This design was run with modified .lib files in place of the original ASAP7 PDK's. Gate delays, capacitances and power were changed (see the excerpt below), so these are not the results of the original ASAP7. The PDK's .lef, .gds and wire RC files are unchanged.

## src/rtl/lampfpu_sqrt_rnd_pkg.sv

```systemverilog
// Shared widths, flag positions, S1->S2 stage record and the RNE helper
// for the sqrt/inv-sqrt round-and-pack stage.
package lampfpu_sqrt_rnd_pkg;

  localparam int LAMP_FLOAT_E_DW = 8;
  localparam int LAMP_FLOAT_F_DW = 7;
  localparam int LAMP_FLOAT_DW   = 1 + LAMP_FLOAT_E_DW + LAMP_FLOAT_F_DW;

  localparam int FLAG_OF_IDX = 2;
  localparam int FLAG_UF_IDX = 1;
  localparam int FLAG_NX_IDX = 0;

  // Everything S2 needs once the rounding decision is made
  typedef struct packed {
    logic                       s;
    logic [LAMP_FLOAT_E_DW-1:0] e;
    logic [LAMP_FLOAT_F_DW:0]   m;     // {hidden, frac}
    logic                       inc;
    logic                       nx;
    logic                       of;
    logic                       uf;
    logic                       toRnd;
  } rndStage_t;

  // Round-to-nearest-even: bump on G unless it is an exact tie on an even lsb
  function automatic logic FUNC_rndRNE(input logic lsb, input logic g, input logic stk);
    return g & (stk | lsb);
  endfunction

endpackage

```

## src/rtl/lampfpu_sqrt_rnd.sv

```systemverilog
// Round-and-pack stage behind the lampFPU sqrt / inverse-sqrt unit.
// S1 decides the rounding increment and inexact flag, S2 applies it,
// resolves carry-out / exponent overflow and packs the result.
// Optional feature macro: LAMP_FPU_FLAGS_EN (sticky accumulated flags).
module lampfpu_sqrt_rnd
  import lampfpu_sqrt_rnd_pkg::*;
(
  input  logic                       clk,
  input  logic                       rst,
  input  logic                       valid_i,
  output logic                       ready_o,
  input  logic                       s_i,
  input  logic [LAMP_FLOAT_E_DW-1:0] e_i,
  input  logic [LAMP_FLOAT_F_DW+4:0] f_i,
  input  logic                       isToRound_i,
  input  logic                       isOverflow_i,
  input  logic                       isUnderflow_i,
  output logic                       valid_o,
  input  logic                       ready_i,
  output logic [LAMP_FLOAT_DW-1:0]   res_o,
  output logic [2:0]                 flags_o,
  input  logic                       clr_flags_i,
  output logic [2:0]                 fflags_o
);

  localparam int E = LAMP_FLOAT_E_DW;
  localparam int F = LAMP_FLOAT_F_DW;

  logic                 s1_v_q, s1_v_d, s2_v_q, s2_v_d;
  rndStage_t            s1_q, s1_d;
  logic [LAMP_FLOAT_DW-1:0] s2_res_q, s2_res_d;
  logic [2:0]           s2_flags_q, s2_flags_d;
  logic                 s1_en, s2_en;

  logic [F+1:0]         m_sum;
  logic [E:0]           e_sum;
  logic [F-1:0]         frac;
  logic [LAMP_FLOAT_DW-1:0] res;
  logic [2:0]           flags;

  // Handshake enables and S1 rounding decision
  always_comb begin
    s2_en  = ~s2_v_q | ready_i;
    s1_en  = ~s1_v_q | s2_en;
    s1_v_d = s1_en ? valid_i : s1_v_q;
    s2_v_d = s2_en ? s1_v_q : s2_v_q;
    s1_d   = s1_q;
    if (s1_en && valid_i) begin
      s1_d.s     = s_i;
      s1_d.e     = e_i;
      s1_d.m     = f_i[F+4:4];
      s1_d.inc   = isToRound_i & FUNC_rndRNE(f_i[4], f_i[3], |f_i[2:0]);
      s1_d.nx    = isToRound_i & (f_i[3] | (|f_i[2:0]));
      s1_d.of    = isOverflow_i;
      s1_d.uf    = isUnderflow_i;
      s1_d.toRnd = isToRound_i;
    end
  end

  // S2: apply increment, fold mantissa carry into exponent, saturate to Inf
  always_comb begin
    m_sum = {1'b0, s1_q.m} + {{(F+1){1'b0}}, s1_q.inc};
    e_sum = {1'b0, s1_q.e} + {{E{1'b0}}, m_sum[F+1]};
    frac  = m_sum[F+1] ? '0 : m_sum[F-1:0];
    flags = '0;
    if (s1_q.toRnd) begin
      if (e_sum >= {1'b0, {E{1'b1}}}) begin
        res                = {s1_q.s, {E{1'b1}}, {F{1'b0}}};
        flags[FLAG_OF_IDX] = 1'b1;
        flags[FLAG_NX_IDX] = 1'b1;
      end else begin
        res                = {s1_q.s, e_sum[E-1:0], frac};
        flags[FLAG_OF_IDX] = s1_q.of;
        flags[FLAG_NX_IDX] = s1_q.nx;
      end
      flags[FLAG_UF_IDX] = s1_q.uf & flags[FLAG_NX_IDX];
    end else begin
      // NaN / Inf / zero travel through untouched and raise nothing
      res = {s1_q.s, s1_q.e, s1_q.m[F-1:0]};
    end
    s2_res_d   = (s2_en && s1_v_q) ? res   : s2_res_q;
    s2_flags_d = (s2_en && s1_v_q) ? flags : s2_flags_q;
  end

  // Pipeline state; reset discards anything in flight
  always_ff @(posedge clk or negedge rst) begin
    if (!rst) begin
      s1_v_q     <= 1'b0;
      s2_v_q     <= 1'b0;
      s1_q       <= '0;
      s2_res_q   <= '0;
      s2_flags_q <= '0;
    end else begin
      s1_v_q     <= s1_v_d;
      s2_v_q     <= s2_v_d;
      s1_q       <= s1_d;
      s2_res_q   <= s2_res_d;
      s2_flags_q <= s2_flags_d;
    end
  end

  assign ready_o = s1_en;
  assign valid_o = s2_v_q;
  assign res_o   = s2_res_q;
  assign flags_o = s2_flags_q;

`ifdef LAMP_FPU_FLAGS_EN
  logic [2:0] fflags_q, fflags_d;

  // Sticky flags: a coinciding clear keeps only the flags of that transfer
  always_comb begin
    fflags_d = clr_flags_i ? 3'b000 : fflags_q;
    if (valid_o && ready_i) fflags_d = fflags_d | flags_o;
  end

  // Sticky flag register
  always_ff @(posedge clk or negedge rst) begin
    if (!rst) fflags_q <= '0;
    else      fflags_q <= fflags_d;
  end

  assign fflags_o = fflags_q;
`else
  logic unused_clr;
  assign unused_clr = clr_flags_i;
  assign fflags_o   = 3'b000;
`endif

endmodule

```

## config.mk

```make
export PLATFORM = asap7
export DESIGN_NAME = lampfpu_sqrt_rnd
export DESIGN_NICKNAME = d
export VERILOG_FILES = /design/src/rtl/lampfpu_sqrt_rnd_pkg.sv /design/src/rtl/lampfpu_sqrt_rnd.sv
export SDC_FILE = /design/constraint.sdc
export NUM_CORES = 1
export LEC_CHECK = 0
export ABC_AREA = 1
export BC_NLDM_LIB_FILES = /design/modified/asap7sc7p5t_AO_RVT_FF_nldm_211120.lib /design/modified/asap7sc7p5t_INVBUF_RVT_FF_nldm_220122.lib /design/modified/asap7sc7p5t_OA_RVT_FF_nldm_211120.lib /design/modified/asap7sc7p5t_SIMPLE_RVT_FF_nldm_211120.lib /design/modified/asap7sc7p5t_SEQ_RVT_FF_nldm_220123.lib
export BUFFER_PORTS_ARGS = -buffer_cell BUFx2_ASAP7_75t_R
export CORE_MARGIN = 0.5
export CORE_UTILIZATION = 56
export CORNER = BC
export DETAILED_ROUTE_END_ITERATION = 8
export HOLD_SLACK_MARGIN = 2.0
export PLACE_DENSITY_LB_ADDON = 0.2
export REMOVE_ABC_BUFFERS = 1
export SLEW_MARGIN = 20
export SYNTH_ARGS = -nofsm -noshare
export SYNTH_HDL_FRONTEND = slang
export SYNTH_SLANG_ARGS = --single-unit
```

## constraint.sdc

```tcl
# times in ps, capacitances in fF
create_clock -name clk -period 220 [get_ports clk]
set_input_delay 44 -clock clk [delete_from_list [all_inputs] [get_ports clk]]
set_output_delay 44 -clock clk [all_outputs]
set_load 3 [all_outputs]
```

## asap7_excerpts/config.mk

```make
# From asap7/config.mk (excerpt)
# The design's config.mk overrides what is set with ?=.
export DONT_USE_CELLS          = *x1p*_ASAP7* *xp*_ASAP7*
export DONT_USE_CELLS          += SDF* ICG*
export IO_PLACER_H             ?= M4
export IO_PLACER_V             ?= M5
export MIN_ROUTING_LAYER       ?= M2
export MIN_CLK_ROUTING_LAYER   ?= M4
export MAX_ROUTING_LAYER       ?= M7
```

## asap7_excerpts/tech.lef

```lef
# From asap7/lef/asap7_tech_1x_201209.lef (excerpt)
LAYER M1
  TYPE ROUTING ;
  DIRECTION VERTICAL ;
  PITCH 0.036 ;
  WIDTH 0.018 ;
END M1
LAYER M2
  TYPE ROUTING ;
  DIRECTION HORIZONTAL ;
  WIDTH 0.018 ;
  PITCH 0.045 0.036 ;
END M2
LAYER M3
  TYPE ROUTING ;
  DIRECTION VERTICAL ;
  PITCH 0.036 ;
  WIDTH 0.018 ;
END M3
LAYER M4
  TYPE ROUTING ;
  DIRECTION HORIZONTAL ;
  PITCH 0.048 ;
  WIDTH 0.024 ;
END M4
LAYER M5
  TYPE ROUTING ;
  DIRECTION VERTICAL ;
  PITCH 0.048 ;
  WIDTH 0.024 ;
END M5
LAYER M6
  TYPE ROUTING ;
  DIRECTION HORIZONTAL ;
  PITCH 0.064 ;
  WIDTH 0.032 ;
END M6
LAYER M7
  TYPE ROUTING ;
  DIRECTION VERTICAL ;
  PITCH 0.064 ;
  WIDTH 0.032 ;
  TYPE ROUTING ;
  DIRECTION VERTICAL ;
END M7
# From asap7/lef/asap7sc7p5t_28_R_1x_220121a.lef (excerpt)
SITE asap7sc7p5t
  CLASS CORE ;
  SIZE 0.054 BY 0.270 ;
END asap7sc7p5t
```

## asap7_excerpts/setRC.tcl

```tcl
# From asap7/setRC.tcl (excerpt)
# Resistance in kohm and capacitance in fF, per um of wire. Final timing uses extracted values instead.
set_layer_rc -layer M2 -resistance 4.62311E-02 -capacitance 1.84542E-01
set_layer_rc -layer M3 -resistance 3.63251E-02 -capacitance 1.53955E-01
set_layer_rc -layer M4 -resistance 2.03083E-02 -capacitance 1.89434E-01
set_layer_rc -layer M5 -resistance 1.93005E-02 -capacitance 1.71593E-01
set_layer_rc -layer M6 -resistance 1.18619E-02 -capacitance 1.76146E-01
set_layer_rc -layer M7 -resistance 1.25311E-02 -capacitance 1.47030E-01
set_wire_rc -signal -resistance 3.23151E-02 -capacitance 1.73323E-01
set_wire_rc -clock -resistance 5.13971E-02 -capacitance 1.44549E-01
```

## asap7_excerpts/modified/cells.lib

```liberty
/* modified .lib (not the original values) */
/* Excerpt of the modified library that the flow read. Cells: for some kinds of gate, the type with
   the most instances after synthesis of the first run. Some cells of the worst setup path after
   synthesis of the first run are included. Some of that path's arcs have their delay table, with
   only the index points near the path's slews and loads. Of an arc's conditions, only those that
   set its delay on the path are kept. The other tables are samples, cut to their first index
   points. All files have the units and conditions of the first. Everything else is left out. */
/* /design/modified/asap7sc7p5t_AO_RVT_FF_nldm_211120.lib (modified) */
library (asap7sc7p5t_AO_RVT_FF_nldm_211120) {
  delay_model : table_lookup;
  capacitive_load_unit (1,ff);
  leakage_power_unit : "1pW";
  time_unit : "1ps";
  voltage_unit : "1V";
  input_threshold_pct_fall : 50;
  input_threshold_pct_rise : 50;
  nom_voltage : 0.77;
  output_threshold_pct_fall : 50;
  output_threshold_pct_rise : 50;
  slew_lower_threshold_pct_fall : 10;
  slew_lower_threshold_pct_rise : 10;
  slew_upper_threshold_pct_fall : 90;
  slew_upper_threshold_pct_rise : 90;
  lu_table_template (delay_template_7x7_x1) {
    variable_1 : input_net_transition;
    variable_2 : total_output_net_capacitance;
  }
  cell (AO21x1_ASAP7_75t_R) {
    area : 0.08748;
    leakage_power () {
      value : 146.807;
    }
    pin (Y) {
      direction : output;
      function : "(A1 * A2) + (B)";
      max_capacitance : 46.08;
    }
    pin (A1) {
      direction : input;
      capacitance : 0.514607;
      rise_capacitance : 0.514607;
      fall_capacitance : 0.507626;
    }
    pin (A2) {
      direction : input;
      capacitance : 0.526364;
      rise_capacitance : 0.526364;
      fall_capacitance : 0.526221;
    }
    pin (B) {
      direction : input;
      capacitance : 0.526604;
      rise_capacitance : 0.520259;
      fall_capacitance : 0.526604;
    }
  }
  cell (AOI21x1_ASAP7_75t_R) {
    area : 0.11664;
    pin (Y) {
      direction : output;
      function : "(!A1 * !B) + (!A2 * !B)";
      max_capacitance : 23.04;
      timing () {
        related_pin : "B";
        timing_sense : negative_unate;
        timing_type : combinational;
        when : "(A1 * !A2)";
        cell_rise (delay_template_7x7_x1) {
          index_1 ("20, 40");
          index_2 ("0.72, 1.44, 2.88");
          values ( \
            "8.58323, 10.391, 13.4113", \
            "10.9894, 13.3657, 17.3222" \
          );
        }
      }
    }
    pin (A1) {
      direction : input;
      capacitance : 1.02903;
      rise_capacitance : 1.01532;
      fall_capacitance : 1.02903;
    }
    pin (A2) {
      direction : input;
      capacitance : 0.904509;
      rise_capacitance : 0.903737;
      fall_capacitance : 0.904509;
    }
    pin (B) {
      direction : input;
      capacitance : 1.03054;
      rise_capacitance : 1.03054;
      fall_capacitance : 1.02848;
    }
  }
}
/* /design/modified/asap7sc7p5t_INVBUF_RVT_FF_nldm_220122.lib (modified) */
library (asap7sc7p5t_INVBUF_RVT_FF_nldm_211120) {
  lu_table_template (delay_template_7x7_x1) {
    variable_1 : input_net_transition;
    variable_2 : total_output_net_capacitance;
  }
  cell (BUFx2_ASAP7_75t_R) {
    area : 0.0729;
    leakage_power () {
      value : 119.161;
    }
    pin (Y) {
      direction : output;
      function : "A";
      max_capacitance : 92.16;
      timing () {
        related_pin : "A";
        timing_sense : positive_unate;
        timing_type : combinational;
        cell_rise (delay_template_7x7_x1) {
          index_1 ("5, 10, 20");
          index_2 ("1.44, 2.88, 5.76");
          values ( \
            "11.0364, 13.0254, 16.5523", \
            "12.3625, 14.3464, 17.8755", \
            "14.7126, 16.6842, 20.2043" \
          );
        }
      }
    }
    pin (A) {
      direction : input;
      capacitance : 0.536649;
      rise_capacitance : 0.536649;
      fall_capacitance : 0.536337;
    }
  }
  cell (INVx1_ASAP7_75t_R) {
    area : 0.04374;
    leakage_power () {
      value : 53.1644;
    }
    pin (Y) {
      direction : output;
      function : "!A";
      max_capacitance : 46.08;
      timing () {
        related_pin : "A";
        timing_sense : negative_unate;
        timing_type : combinational;
        cell_rise (delay_template_7x7_x1) {
          index_1 ("5, 10, 20");
          index_2 ("0.72, 1.44, 2.88");
          values ( \
            "6.74396, 9.30826, 14.3296", \
            "8.66312, 11.4919, 16.4905", \
            "11.3791, 15.1365, 21.0573" \
          );
        }
      }
    }
    pin (A) {
      direction : input;
      capacitance : 0.560647;
      rise_capacitance : 0.560616;
      fall_capacitance : 0.560647;
    }
  }
}
/* /design/modified/asap7sc7p5t_OA_RVT_FF_nldm_211120.lib (modified) */
library (asap7sc7p5t_OA_RVT_FF_nldm_211120) {
  lu_table_template (delay_template_7x7_x1) {
    variable_1 : input_net_transition;
    variable_2 : total_output_net_capacitance;
  }
  power_lut_template (power_template_7x7_x1) {
    variable_1 : input_transition_time;
    variable_2 : total_output_net_capacitance;
  }
  cell (OAI21x1_ASAP7_75t_R) {
    area : 0.11664;
    leakage_power () {
      value : 174.907;
    }
    pin (Y) {
      direction : output;
      function : "(!A1 * !A2) + (!B)";
      max_capacitance : 46.08;
      timing () {
        related_pin : "A2";
        timing_sense : negative_unate;
        timing_type : combinational;
        cell_rise (delay_template_7x7_x1) {
          index_1 ("10, 20, 40");
          index_2 ("0.72, 1.44");
          values ( \
            "6.94958, 8.45419", \
            "8.39162, 10.1103", \
            "10.483, 12.5817" \
          );
        }
        cell_fall (delay_template_7x7_x1) {
          index_1 ("5, 10, 20, 40");
          index_2 ("2.88, 5.76");
          values ( \
            "8.3232, 12.8699", \
            "9.12347, 13.6901", \
            "10.5592, 15.2937", \
            "12.7812, 18.0333" \
          );
        }
      }
      internal_power () {
        related_pin : "B";
        when : "(!A1 * A2)";
        rise_power (power_template_7x7_x1) {
          index_1 ("5, 10, 20");
          index_2 ("0.72, 1.44");
          values ( \
            "0.291415, 0.29705", \
            "0.284664, 0.288064", \
            "0.284745, 0.287325" \
          );
        }
      }
    }
    pin (A1) {
      direction : input;
      capacitance : 0.9418;
      rise_capacitance : 0.9418;
      fall_capacitance : 0.930939;
    }
    pin (A2) {
      direction : input;
      capacitance : 0.819979;
      rise_capacitance : 0.818984;
      fall_capacitance : 0.819979;
    }
    pin (B) {
      direction : input;
      capacitance : 1.04796;
      rise_capacitance : 1.04749;
      fall_capacitance : 1.04796;
    }
  }
}
/* /design/modified/asap7sc7p5t_SIMPLE_RVT_FF_nldm_211120.lib (modified) */
library (asap7sc7p5t_SIMPLE_RVT_FF_nldm_250407) {
  lu_table_template (delay_template_7x7) {
    variable_1 : input_net_transition;
    variable_2 : total_output_net_capacitance;
  }
  power_lut_template (power_template_7x7) {
    variable_1 : input_transition_time;
    variable_2 : total_output_net_capacitance;
  }
  cell (AND3x1_ASAP7_75t_R) {
    area : 0.08748;
    cell_leakage_power : 88.9856;
    leakage_power () {
      value : 88.9856;
    }
    pin (Y) {
      direction : output;
      function : "(A * B * C)";
      max_capacitance : 46.08;
      timing () {
        related_pin : "A";
        timing_sense : positive_unate;
        timing_type : combinational;
        cell_rise (delay_template_7x7) {
          index_1 ("5, 10");
          index_2 ("0.72, 1.44, 2.88");
          values ( \
            "20.6844, 24.0461, 29.7865", \
            "22.3334, 25.6764, 31.4079" \
          );
        }
      }
    }
    pin (A) {
      direction : input;
      capacitance : 0.476925;
      rise_capacitance : 0.476268;
      fall_capacitance : 0.476925;
    }
    pin (B) {
      direction : input;
      capacitance : 0.447086;
      rise_capacitance : 0.447086;
      fall_capacitance : 0.438931;
    }
    pin (C) {
      direction : input;
      capacitance : 0.471154;
      rise_capacitance : 0.471154;
      fall_capacitance : 0.462439;
    }
  }
  cell (NAND2x1_ASAP7_75t_R) {
    area : 0.08748;
    cell_leakage_power : 94.9296;
    leakage_power () {
      value : 94.9296;
    }
    pin (Y) {
      direction : output;
      function : "(!A) + (!B)";
      max_capacitance : 46.08;
      internal_power () {
        related_pin : "B";
        rise_power (power_template_7x7) {
          index_1 ("5, 10, 20");
          index_2 ("0.72, 1.44");
          values ( \
            "0.152805, 0.167066", \
            "0.139367, 0.15174", \
            "0.134617, 0.142018" \
          );
        }
      }
    }
    pin (A) {
      direction : input;
      capacitance : 1.08977;
      rise_capacitance : 1.08977;
      fall_capacitance : 1.05576;
    }
    pin (B) {
      direction : input;
      capacitance : 1.09136;
      rise_capacitance : 1.08973;
      fall_capacitance : 1.09136;
    }
  }
  cell (NAND2x2_ASAP7_75t_R) {
    area : 0.1458;
    pin (Y) {
      direction : output;
      function : "(!A) + (!B)";
      max_capacitance : 92.16;
      timing () {
        related_pin : "B";
        timing_sense : negative_unate;
        timing_type : combinational;
        cell_rise (delay_template_7x7) {
          index_1 ("10, 20, 40, 80");
          index_2 ("1.44, 2.88, 5.76");
          values ( \
            "9.03219, 11.4478, 16.0187", \
            "11.5941, 14.7799, 19.8565", \
            "15.3566, 19.4974, 26.1611", \
            "20.9834, 26.4461, 35.1954" \
          );
        }
      }
    }
    pin (A) {
      direction : input;
      capacitance : 2.12008;
      rise_capacitance : 2.12008;
      fall_capacitance : 2.05655;
    }
    pin (B) {
      direction : input;
      capacitance : 2.24398;
      rise_capacitance : 2.24013;
      fall_capacitance : 2.24398;
    }
  }
  cell (NOR2x1_ASAP7_75t_R) {
    area : 0.08748;
    cell_leakage_power : 78.4427;
    leakage_power () {
      value : 78.4427;
    }
    pin (Y) {
      direction : output;
      function : "(!A * !B)";
      max_capacitance : 46.08;
    }
    pin (A) {
      direction : input;
      capacitance : 0.882446;
      rise_capacitance : 0.852728;
      fall_capacitance : 0.882446;
    }
    pin (B) {
      direction : input;
      capacitance : 0.894394;
      rise_capacitance : 0.894394;
      fall_capacitance : 0.892806;
    }
  }
  cell (NOR3x2_ASAP7_75t_R) {
    area : 0.2916;
    pin (Y) {
      direction : output;
      function : "(!A * !B * !C)";
      max_capacitance : 92.16;
      timing () {
        related_pin : "A";
        timing_sense : negative_unate;
        timing_type : combinational;
        cell_fall (delay_template_7x7) {
          index_1 ("20, 40");
          index_2 ("2.88, 5.76");
          values ( \
            "12.3914, 16.3874", \
            "15.6514, 20.8333" \
          );
        }
      }
    }
    pin (A) {
      direction : input;
      capacitance : 2.34938;
      rise_capacitance : 2.34938;
      fall_capacitance : 2.34086;
    }
    pin (B) {
      direction : input;
      capacitance : 2.29671;
      rise_capacitance : 2.21639;
      fall_capacitance : 2.29671;
    }
    pin (C) {
      direction : input;
      capacitance : 2.13182;
      rise_capacitance : 2.04519;
      fall_capacitance : 2.13182;
    }
  }
  cell (OR4x1_ASAP7_75t_R) {
    area : 0.10206;
    cell_leakage_power : 136.58;
    leakage_power () {
      value : 136.58;
    }
    pin (Y) {
      direction : output;
      function : "(A) + (B) + (C) + (D)";
      max_capacitance : 46.08;
      timing () {
        related_pin : "A";
        timing_sense : positive_unate;
        timing_type : combinational;
        cell_rise (delay_template_7x7) {
          index_1 ("5, 10");
          index_2 ("0.72, 1.44");
          values ( \
            "8.25666, 9.96144", \
            "9.4364, 11.1432" \
          );
        }
      }
    }
    pin (A) {
      direction : input;
      capacitance : 0.604376;
      rise_capacitance : 0.604376;
      fall_capacitance : 0.60295;
    }
    pin (B) {
      direction : input;
      capacitance : 0.564553;
      rise_capacitance : 0.553972;
      fall_capacitance : 0.564553;
    }
    pin (C) {
      direction : input;
      capacitance : 0.563347;
      rise_capacitance : 0.551693;
      fall_capacitance : 0.563347;
    }
    pin (D) {
      direction : input;
      capacitance : 0.580008;
      rise_capacitance : 0.567336;
      fall_capacitance : 0.580008;
    }
  }
  cell (TIEHIx1_ASAP7_75t_R) {
    area : 0.04374;
    cell_leakage_power : 1.25403;
    leakage_power () {
      value : 1.25403;
    }
    pin (H) {
      direction : output;
      function : "1";
    }
  }
  cell (XOR2x2_ASAP7_75t_R) {
    area : 0.16038;
    cell_leakage_power : 395.877;
    leakage_power () {
      value : 395.877;
    }
    pin (Y) {
      direction : output;
      function : "(A * !B) + (!A * B)";
      max_capacitance : 92.16;
      timing () {
        related_pin : "A";
        timing_sense : non_unate;
        timing_type : combinational;
        cell_rise (delay_template_7x7) {
          index_1 ("5, 10, 20");
          index_2 ("1.44, 2.88, 5.76");
          values ( \
            "24.175, 26.8806, 31.4864", \
            "25.7107, 28.4206, 33.0254", \
            "28.3813, 31.0935, 35.7012" \
          );
        }
      }
    }
    pin (A) {
      direction : input;
      capacitance : 0.985868;
      rise_capacitance : 0.909532;
      fall_capacitance : 0.985868;
    }
    pin (B) {
      direction : input;
      capacitance : 1.07092;
      rise_capacitance : 1.07092;
      fall_capacitance : 1.06445;
    }
  }
}
/* /design/modified/asap7sc7p5t_SEQ_RVT_FF_nldm_220123.lib (modified) */
library (asap7sc7p5t_SEQ_RVT_FF_nldm_220123) {
  lu_table_template (delay_template_7x7) {
    variable_1 : input_net_transition;
    variable_2 : total_output_net_capacitance;
  }
  power_lut_template (passive_power_template_7x1) {
    variable_1 : input_transition_time;
  }
  cell (DFFASRHQNx1_ASAP7_75t_R) {
    area : 0.37908;
    leakage_power () {
      value : 230.712;
    }
    pin (QN) {
      direction : output;
      function : "IQN";
      max_capacitance : 46.08;
      timing () {
        related_pin : "CLK";
        timing_sense : non_unate;
        timing_type : rising_edge;
        cell_rise (delay_template_7x7) {
          index_1 ("5, 10");
          index_2 ("2.88, 5.76, 11.52");
          values ( \
            "54.6404, 66.0604, 85.4868", \
            "56.4434, 67.8611, 87.3311" \
          );
        }
      }
    }
    pin (CLK) {
      direction : input;
      capacitance : 0.427679;
      rise_capacitance : 0.427679;
      fall_capacitance : 0.427514;
      internal_power () {
        when : "(!D * !RESETN * !SETN * !QN)";
        rise_power (passive_power_template_7x1) {
          index_1 ("5, 10");
          values ( \
            "0.23415, 0.230762" \
          );
        }
      }
    }
    pin (D) {
      direction : input;
      capacitance : 0.529915;
      rise_capacitance : 0.529915;
      fall_capacitance : 0.527434;
    }
    pin (RESETN) {
      direction : input;
      capacitance : 0.682473;
      rise_capacitance : 0.682473;
      fall_capacitance : 0.680258;
    }
    pin (SETN) {
      direction : input;
      capacitance : 0.989791;
      rise_capacitance : 0.987793;
      fall_capacitance : 0.989791;
    }
    ff (IQN,IQNN) {
      clear : "!SETN";
      clocked_on : "CLK";
      next_state : "!D";
      preset : "!RESETN";
    }
  }
}
```

Results with the modified .lib:
* Cells and area after synthesis of the first run, for the excerpt's cell types
** Instances and area
- DFFASRHQNx1 :: count 43, area 16.300 um^2
- INVx1 :: count 37, area 1.618 um^2
- NAND2x1 :: count 33, area 2.887 um^2
- OAI21x1 :: count 21, area 2.449 um^2
- AO21x1 :: count 16, area 1.400 um^2
- NOR2x1 :: count 16, area 1.400 um^2
- AOI21x1 :: count 13, area 1.516 um^2
- AND3x1 :: count 12, area 1.050 um^2
- BUFx2 :: count 10, area 0.729 um^2
- OR4x1 :: count 5, area 0.510 um^2
- XOR2x2 :: count 3, area 0.481 um^2
- NAND2x2 :: count 2, area 0.292 um^2
- NOR3x2 :: count 1, area 0.292 um^2
- TIEHIx1 :: count 1, area 0.044 um^2
- types not in the excerpt (20) :: count 44, area 5.511 um^2
- all cells :: count 257, area 36.479 um^2

* Slew, load and delay along the worst setup path after synthesis of the first run
No wires, ideal clock.
** Start of the path
- Kind :: reg-to-reg
- Clock arrival at the launching flip-flop :: 0.0 ps
** Arcs
- DFFASRHQNx1 :: pins CLK->QN, edge in and out rise->rise, slew at the input 0.0 ps, fanout 5, output load 5.26 fF, arc delay 62.3 ps, arrival at the output 62.3 ps
- NOR2x2 :: pins A->Y, edge in and out rise->fall, slew at the input 48.4 ps, fanout 1, output load 2.24 fF, arc delay 16.0 ps, arrival at the output 78.2 ps
- NAND2x2 :: pins B->Y, edge in and out fall->rise, slew at the input 17.7 ps, fanout 3, output load 3.42 fF, arc delay 14.9 ps, arrival at the output 93.2 ps
- NOR3x2 :: pins A->Y, edge in and out rise->fall, slew at the input 20.2 ps, fanout 5, output load 5.49 fF, arc delay 16.1 ps, arrival at the output 109.3 ps
- NAND2x2 :: pins B->Y, edge in and out fall->rise, slew at the input 21.9 ps, fanout 5, output load 5.12 fF, arc delay 19.3 ps, arrival at the output 128.5 ps
- NOR3x1 :: pins A->Y, edge in and out rise->fall, slew at the input 28.3 ps, fanout 3, output load 3.06 fF, arc delay 18.4 ps, arrival at the output 146.9 ps
- AOI21x1 :: pins B->Y, edge in and out fall->rise, slew at the input 24.0 ps, fanout 1, output load 0.82 fF, arc delay 9.3 ps, arrival at the output 156.3 ps
- OAI21x1 :: pins A2->Y, edge in and out rise->fall, slew at the input 11.0 ps, fanout 7, output load 5.74 fF, arc delay 13.8 ps, arrival at the output 170.1 ps
- OAI21x1 :: pins A2->Y, edge in and out fall->rise, slew at the input 23.9 ps, fanout 1, output load 0.53 fF, arc delay 8.3 ps, arrival at the output 178.4 ps
** End of the path
- Data arrival time :: 178.4 ps
- Data required time :: 202.4 ps
- Slack :: 24.0 ps

Results with the modified .lib:
==> results_dict.tcl, run 1 <==
set metrics [dict create \
    crit_slowest_cell "DFFASRHQNx1" \
    post-place-ws_ps 12.5 \
    synth_top_cells_by_count "43 x DFFASRHQNx1, 37 x INVx1, 33 x NAND2x1" \
    final_area_um2 44.5 \
    hold_viol 0 \
    period_minus_slack_ps 209 \
    cts.sinks 43 \
    p_total_mw 0.627 \
    antenna_cells 0 \
    drc 0 \
    die-area_um2 82.3 \
    setup_tns_ps 0 \
    r2r_setup_slack_ps 12 \
    area_growth_pct 22.1 \
    grt_max_degree 44 \
    startpoint_type "flip-flop" \
    min_period_over_period_pct 95.2 \
    rsz0062_at_grt "false" \
    synth.distinct_cells 34 \
    fp-row-count 29 \
    start_util_pct 58.3 \
    dpl_cell_area_um2 43.5 \
    reg2reg_to "res_o[5]" \
    ys_ff_latch 43 \
    yosysMostFrequentCell "DFFASRHQNx1" \
    drive_above_1_share_pct 29.0 \
    dr.first_iter.drc_count 55 \
    postSynthAreaPerCell_um2 0.142 \
    clkLatencyLatePin_ps 33 \
    drv_slew 0 \
    yosysWarnings 1 \
    path_cells "NOR2x1 -> NAND2x1 -> BUFx3 -> BUFx2" \
    wl_per_cell_um 1.39 \
    num-nets-final 387 \
    setup_viol 0 \
    yosysSeqAreaShare_pct 44.7 \
    ant_nets 0 \
    gp_congestion 0.525 \
    layout_setup_ws_ps 10.7 \
    num_vias 2499 \
    min_path_cells 2 \
    worst_slew_pin_slew_ps 102 \
    critPathKind "flip-flop to output pin" \
    first_global_vias 2303 \
    io_pins 53 \
    slew_headroom_pct 68.3 \
    synthCells 257 \
    grt.overflow.total 0 \
    yosysTopAreaCell "DFFASRHQNx1" \
    firstDrtPassIters 3 \
    outcome "complete, no violations" \
    critPathBufInv 2 \
    worstPathArrival_ps 165 \
    p_per_area_nw_per_um2 14100 \
    hold_end "valid_o" \
    grt_pass1_wl_um 985 \
    hpwl_um 453 \
    critPathTopFamily "flip-flops" \
    numCtsBuffers 5 \
    port_buffers 48 \
    coreArea_um2 62.6 \
    ys_top_cells_by_area "DFFASRHQNx1 45%, NAND2x1 7.9%, OAI21x1 6.7%" \
    ctsHtreeMaxLevel 2 \
    die_w_um 9.07 \
    synth_top_area_share_pct 44.7 \
    routed_via_density 5.99 \
    post-route-util_pct 71.2 \
    stdcell_count 417 \
    syn_area_um2 36.5 \
    max_freq_mhz 4780 \
    worstPathRequired_ps 176 \
    skew_ps 3.49 \
    async_flop_share_pct 100 \
    synth_flop_cell "DFFASRHQNx1" \
    holdWs_ps 8.02 \
    cts_hold_buf 0 \
    placed_cells_incl_taps 406 \
    worstHoldStart "ready_i" \
    cts-root-buf "BUFx2" \
    endpoint_kind "output pin" \
    clkSlewWorstSetupHoldPaths_ps 23 \
    cts_tree "done" \
    path_max_fanout 12 \
    peakVddDrop_uv 3000 \
    grt_usage_pct 9.69 \
    power.leakage_nw 30.9 \
    critPathMaxStageDelay_ps 58 \
    wl_um 579 \
    hold_path.class "primary input to flip-flop" \
    worstReg2RegStart "s1_q[10]" \
    r2r_cells 8 \
    maxCapViolations 0 \
    max-clock-path-buffers 2 \
    die_y_um 9.07 \
]
what timing repair did:
item	in CTS	in global routing
resized for setup	0	0
setup buffers	0	3
endpoints found under the setup margin	0	4
hold endpoints to repair	0	0
layout by cell type (no fill, tap or decap), drive strengths merged:
cell type,synthesis,routed
OR3,2,2
NAND2,35,35
AND2,1,1
AO21,16,16
AO22,1,1
OAI22,1,1
AND3,13,13
TIEHI,1,43
AO32,3,3
AO31,1,1
OR5,2,2
XNOR2,2,2
TIELO,1,3
OA21,9,9
DFFASRHQN,43,43
NOR3,6,6
BUF,14,71
OAI21,21,21
INV,38,39
XOR2,3,3
OR2,3,3
AOI21,13,13
OR4,6,6
NOR2,22,22
kinds of logic after synthesis:
family	Yosys count	synth area share (%)
AOI/OAI and AO/OA	65	19.6
buffers and inverters	52	8.11
other	2	0.240
and+or+nand+nor	90	25.2
xor gates and xnor gates	5	2.20
DFF	43	44.7
final cells by class:
type | instances | area, um2
inverter | 38 | 1.68
timing repair buffer | 64 | 4.96
tap | 58 | 1.69
clock inverter | 1 | 0.0875
sequential | 43 | 16.3
fill | 349 | 18.1
tie | 46 | 2.01
multi-input combinational | 160 | 17.1
clock buffer | 7 | 0.671
where the power goes:
| part | leakage, nW | switching [mW] | total, mW | internal (mW) |
|---|---|---|---|---|
| Sequential | 6.10 | 0.0287 | 0.244 | 0.215 |
| Combinational | 24.1 | 0.154 | 0.246 | 0.0918 |
| Clock | 0.777 | 0.0854 | 0.136 | 0.0508 |
sequential cells by signal (all words and copies together) (netlist names):
| name | cells |
|---|---|
| s1_q | 22 |
| valid_o | 1 |
| s1_v_q | 1 |
| flags_o | 3 |
| res_o | 16 |
worst reg2reg max path, delay by kind of cell, from the launching register on:
family / cells / stage delay, ps
AOI/OAI and AO/OA: 3 / 36
DFF: 1 / 69
and+or+nand+nor: 5 / 88
routing by layer:
metal  up-vias  track usage, %  routed length [um]
M7           -               0                   0
M6           0               0                   0
M5           0            2.76                  17
M4          28            2.54                  52
M3         156            18.5                 277
M2        1331            23.9                 231
M1         984               -                   -
worst max-delay path by stage:
stage,start,to,slack (ps),cells after the start
after floorplan,s1_v_q,s1_q[10],-22,5
after global placement,s1_q[7],res_o[4],16,8
after detailed placement,s1_q[7],res_o[4],13,8
after CTS,s1_v_q,ready_o,8,4
after global routing,s1_q[10],res_o[1],3,8
final,valid_o,ready_o,11,4
Power figures use the tool's default switching activity.
==> inputs of run 2 (changes only) <==
--- a/config.mk
+++ b/config.mk
@@ -15,6 +15,7 @@
 export HOLD_SLACK_MARGIN = 2.0
 export PLACE_DENSITY_LB_ADDON = 0.2
 export REMOVE_ABC_BUFFERS = 1
+export SETUP_SLACK_MARGIN = 20.0
 export SLEW_MARGIN = 20
 export SYNTH_ARGS = -nofsm -noshare
 export SYNTH_HDL_FRONTEND = slang
Results with the modified .lib:
==> results_dict.tcl, run 2 (same netlist as run 1, synthesis figures left out) <==
set metrics [dict create \
    area_growth_pct 26.5 \
    regMostFlops "s1_q" \
    reg2reg_to "res_o[1]" \
    die_y_um 9.07 \
    clock_power_share_pct 21.2 \
    maxCapViolations 0 \
    cts.sinks 43 \
    wl_um 605 \
    skew_ps 3.60 \
    power.leakage_nw 33.1 \
    p_per_area_nw_per_um2 13900 \
    grtUsagem3_pct 19.0 \
    firstDrtPassIters 3 \
    cp-startpoint "s1_q[10]" \
    top_usage_layer "M2" \
    grt_usage_pct 9.95 \
    use_m4_pct 2.59 \
    final_common_cell "BUFx2" \
    cts_hold_buf 0 \
    endpoint_kind "flip-flop" \
    coreArea_um2 62.6 \
    fillers 341 \
    drive_above_1_share_pct 33.0 \
    gp_congestion 0.525 \
    min_path_cells 2 \
    hold_end "valid_o" \
    cts-root-buf "BUFx2" \
    routed_via_density 5.96 \
    m3_wirelength_um 290 \
    start_util_pct 58.3 \
    pwr-share-comb_pct 41.0 \
    hpwl_um 453 \
    grt_pass1_wl_um 1020 \
    drv_slew 0 \
    outcome "complete, no violations" \
    min_period_over_period_pct 89.2 \
    dr.first_iter.drc_count 62 \
    worstHoldStart "ready_i" \
    drc 0 \
    r2r_setup_slack_ps 24 \
    switchingPower_mw 0.274 \
    max_freq_mhz 5090 \
    rsz0062_at_grt "true" \
    grt.overflow.total 0 \
    drt-m2-wl_um 246 \
    r2r_cells 10 \
    seqPwrFrac_pct 37.8 \
    antenna_cells 0 \
    port_buffers 48 \
    die_w_um 9.07 \
    fp-row-count 29 \
    use_m2_pct 24.7 \
    max-clock-path-buffers 2 \
    period_minus_slack_ps 196 \
    startpoint_type "flip-flop" \
    internal-power_mw 0.368 \
    largest_reg_flops 22 \
    hold_viol 0 \
    p_total_mw 0.642 \
    hold_path.class "primary input to flip-flop" \
    io_pins 53 \
    peakVddDrop_uv 3090 \
    worst_slew_pin_slew_ps 103 \
    die-area_um2 82.3 \
    grt_max_degree 44 \
    numCtsBuffers 5 \
    worstPathRequired_ps 237 \
    clkSlewWorstSetupHoldPaths_ps 23 \
    worstPathArrival_ps 214 \
    layout_setup_ws_ps 23.7 \
    p_sw_share_pct 42.7 \
    worstReg2RegStart "s1_q[10]" \
    holdWs_ps 7.93 \
    m4_length_um 50 \
    num-nets-final 404 \
    path_max_fanout 7 \
    critPathKind "flip-flop to flip-flop" \
    post-route-util_pct 73.7 \
    wl_per_cell_um 1.39 \
    post-place-ws_ps 12.5 \
    ant_nets 0 \
    ctsHtreeMaxLevel 2 \
    num_vias 2586 \
    slew_headroom_pct 67.9 \
    first_global_vias 2360 \
    setup_viol 0 \
    final_cell_mix "54 x BUFx2, 43 x DFFASRHQNx1, 43 x TIEHIx1" \
    clkLatencyLatePin_ps 34 \
    cts_tree "done" \
]
==> run 2: cell types whose count changed in the layout (fill, tap and decap cells not counted), sizes merged <==
cell,previous run,this run
BUF,71,88
==> run 2: final cells by class <==
| class | instances | area (um2) | area share (%) |
|---|---|---|---|
| Sequential cell | 43 | 16.3 | 35.3 |
| Multi-Input combinational cell | 160 | 17.2 | 37.4 |
| Tie cell | 46 | 2.01 | 4.36 |
| Inverter | 38 | 1.69 | 3.67 |
| Clock inverter | 1 | 0.0875 | 0.190 |
| Tap cell | 58 | 1.69 | 3.67 |
| Clock buffer | 7 | 0.671 | 1.45 |
| Timing Repair Buffer | 81 | 6.44 | 14.0 |
==> run 2: how the worst max path moves through the flow <==
stage                to  cells after the start
2_1_floorplan  s1_q[10]                      5
3_3_place_gp   res_o[4]                      8
3_5_place_dp   res_o[4]                      8
4_1_cts         ready_o                      4
5_1_grt        res_o[1]                     10
6_report       res_o[1]                     10
==> run 2: power groups by stage <==
stage | clock, mW | sequential (mW) | combinational, mW
finish | 0.136 | 0.242 | 0.263
global placement | 0 | 0.250 | 0.241
floorplan | 0 | 0.254 | 0.172
detailed placement | 0 | 0.251 | 0.244
global route | 0.146 | 0.246 | 0.278
CTS | 0.138 | 0.243 | 0.254
==> run 2: routing by layer <==
| metal | up-vias | part of all wire, % |
|---|---|---|
| M1 | 1018 | - |
| M5 | 0 | 3.0 |
| M6 | 0 | 0 |
| M2 | 1381 | 41 |
| M4 | 30 | 8.3 |
| M7 | - | 0 |
| M3 | 157 | 48 |
==> run 2: critical path, stage by stage (launching register included) <==
cell,delay [ps]
DFFASRHQNx1,60
BUFx3,17
OR2x2,14
NOR2x2,9
NAND2x2,8
NOR3x1,15
BUFx3,14
NOR3x1,8
AOI21x1,8
OAI21x1,15
OAI21x1,10
==> run 2: through the flow <==
| step | area, um2 | std cells | setup TNS [ps] |
|---|---|---|---|
| after floorplan | 37.1 | 287 | -372 |
| after global placement | 43.5 | 406 | 0 |
| after detailed placement | 43.5 | 406 | 0 |
| after CTS | 45.1 | 424 | 0 |
| after global routing | 46.1 | 434 | 0 |
| final | 46.1 | 434 | 0 |
==> run 2: what timing repair did <==
action / CTS / global route
setup buffers: 10 / 10
resized for setup: 0 / 3
pin swaps: 3 / 8
endpoints found under the setup margin: 12 / 16
==> inputs of run 3 (changes only) <==
--- a/config.mk
+++ b/config.mk
@@ -14,9 +14,8 @@
 export DETAILED_ROUTE_END_ITERATION = 8
 export HOLD_SLACK_MARGIN = 2.0
 export PLACE_DENSITY_LB_ADDON = 0.2
-export REMOVE_ABC_BUFFERS = 1
 export SETUP_SLACK_MARGIN = 20.0
-export SLEW_MARGIN = 20
+export SLEW_MARGIN = 40
 export SYNTH_ARGS = -nofsm -noshare
 export SYNTH_HDL_FRONTEND = slang
 export SYNTH_SLANG_ARGS = --single-unit
Results with the modified .lib:
==> results_dict.tcl, run 3 (same netlist as run 1, synthesis figures left out) <==
set metrics [dict create \
    die_y_um 9.07 \
    r2r_setup_slack_ps 19 \
    coreArea_um2 62.6 \
    cpMostUsedCell "NOR2x2" \
    maxCapViolations 0 \
    reg2reg_to "res_o[4]" \
    wl_um 595 \
    period_minus_slack_ps 201 \
    rsz0062_at_grt "true" \
    p_per_area_nw_per_um2 14000 \
    max-clock-path-buffers 2 \
    largest_reg_flops 22 \
    critPathTopFamily "simple AND/OR/NAND/NOR gates" \
    area_growth_pct 25.4 \
    power.leakage_nw 32.5 \
    critPathMaxStageDelay_ps 61 \
    r2r_cells 9 \
    worstPathRequired_ps 249 \
    num_vias 2540 \
    grt_max_degree 44 \
    routed_via_density 5.92 \
    clkLatencyLatePin_ps 33 \
    fillers 378 \
    fp-row-count 29 \
    outcome "complete, no violations" \
    antenna_cells 0 \
    worst_slew_pin_slew_ps 106 \
    path_cells "NOR2x2 -> NAND2x2 -> NOR3x2 -> NAND2x2 -> NOR2x2 -> NOR2x2 -> AOI21x1 -> OAI21x1 -> OAI21x1" \
    wl_per_cell_um 1.39 \
    ctsHtreeMaxLevel 2 \
    hold_path.class "primary input to flip-flop" \
    peakVddDrop_uv 2980 \
    drive_above_1_share_pct 31.5 \
    first_global_vias 2403 \
    port_buffers 48 \
    critPathKind "flip-flop to flip-flop" \
    worstReg2RegStart "s1_q[10]" \
    crit_slowest_cell "DFFASRHQNx1" \
    grt_usage_pct 9.86 \
    hold_viol 0 \
    min_period_over_period_pct 91.3 \
    grt_pass1_wl_um 1000 \
    min_path_cells 2 \
    cts_hold_buf 0 \
    clkSlewWorstSetupHoldPaths_ps 21 \
    io_pins 53 \
    regMostFlops "s1_q" \
    die-area_um2 82.3 \
    path_max_fanout 7 \
    dr.first_iter.drc_count 38 \
    grt.overflow.total 0 \
    hold_end "valid_o" \
    skew_ps 2.72 \
    gp_congestion 0.556 \
    ant_nets 0 \
    critPathBufInv 0 \
    cts.sinks 43 \
    setup_tns_ps 0 \
    worstHoldStart "ready_i" \
    cts-root-buf "BUFx2" \
    num-nets-final 399 \
    start_util_pct 58.3 \
    drv_slew 0 \
    setup_viol 0 \
    endpoint_kind "flip-flop" \
    startpoint_type "flip-flop" \
    p_total_mw 0.638 \
    die_w_um 9.07 \
    slew_headroom_pct 67.0 \
    max_freq_mhz 4980 \
    cts_tree "done" \
    numCtsBuffers 5 \
    worstPathArrival_ps 230 \
    final_common_cell "BUFx2" \
    drc 0 \
    hpwl_um 465 \
    final_cell_mix "54 x BUFx2, 43 x DFFASRHQNx1, 43 x TIEHIx1" \
    worst-path-stages 9 \
    firstDrtPassIters 3 \
]
[run 3: where the power goes]
group / switching, mW / internal [mW] / leakage [nW] / total [mW]
Sequential: 0.0279 / 0.216 / 6.10 / 0.243
Clock: 0.0833 / 0.0563 / 0.775 / 0.140
Combinational: 0.158 / 0.0969 / 25.6 / 0.255
[run 3: stage by stage]
| step | utilization [%] | cell area (um2) | hold WS (ps) | cells | worst slack [ps] |
|---|---|---|---|---|---|
| CTS | 71.8 | 44.9 | 8.99 | 421 | 21.0 |
| global placement | 70.1 | 43.9 | 40.2 | 410 | 26.9 |
| finish | 73.1 | 45.7 | 9.20 | 429 | 19.1 |
| global route | 73.1 | 45.7 | 7.95 | 429 | 11.9 |
| floorplan | - | 38.4 | 24.1 | 301 | 24.0 |
| detailed placement | 70.1 | 43.9 | 40.2 | 410 | 25.2 |
[run 3: how the worst max path moves through the flow]
| stage | from | end | slack (ps) |
|---|---|---|---|
| after floorplan | s1_q[9] | res_o[0] | 24 |
| after global placement | s1_q[7] | res_o[6] | 27 |
| after detailed placement | s1_q[8] | res_o[4] | 25 |
| after CTS | s1_q[8] | res_o[3] | 21 |
| after global routing | s1_q[8] | res_o[3] | 12 |
| final | s1_q[10] | res_o[4] | 19 |
[run 3: timing repair]
item | in CTS | in global routing
cloned | 0 | 0
pin swaps | 1 | 8
resized for setup | 0 | 1
endpoints found under the setup margin | 1 | 13
setup buffers | 3 | 8
[run 3: area by class of cell]
cell class	instances	area, um2	area share [%]
tie	46	2.01	4.40
inverter	38	1.68	3.67
timing repair buffer	76	6.01	13.1
tap	58	1.69	3.70
sequential	43	16.3	35.6
multi-input combinational	160	17.3	37.7
clock buffer	8	0.787	1.72
[run 3: per-layer routing]
layer	track usage, %	vias up	wire length, um
M1	-	1007	-
M2	23.2	1361	226
M3	19.8	147	294
M4	2.65	25	61
M5	2.65	0	13
M6	0	0	0
M7	0	-	0
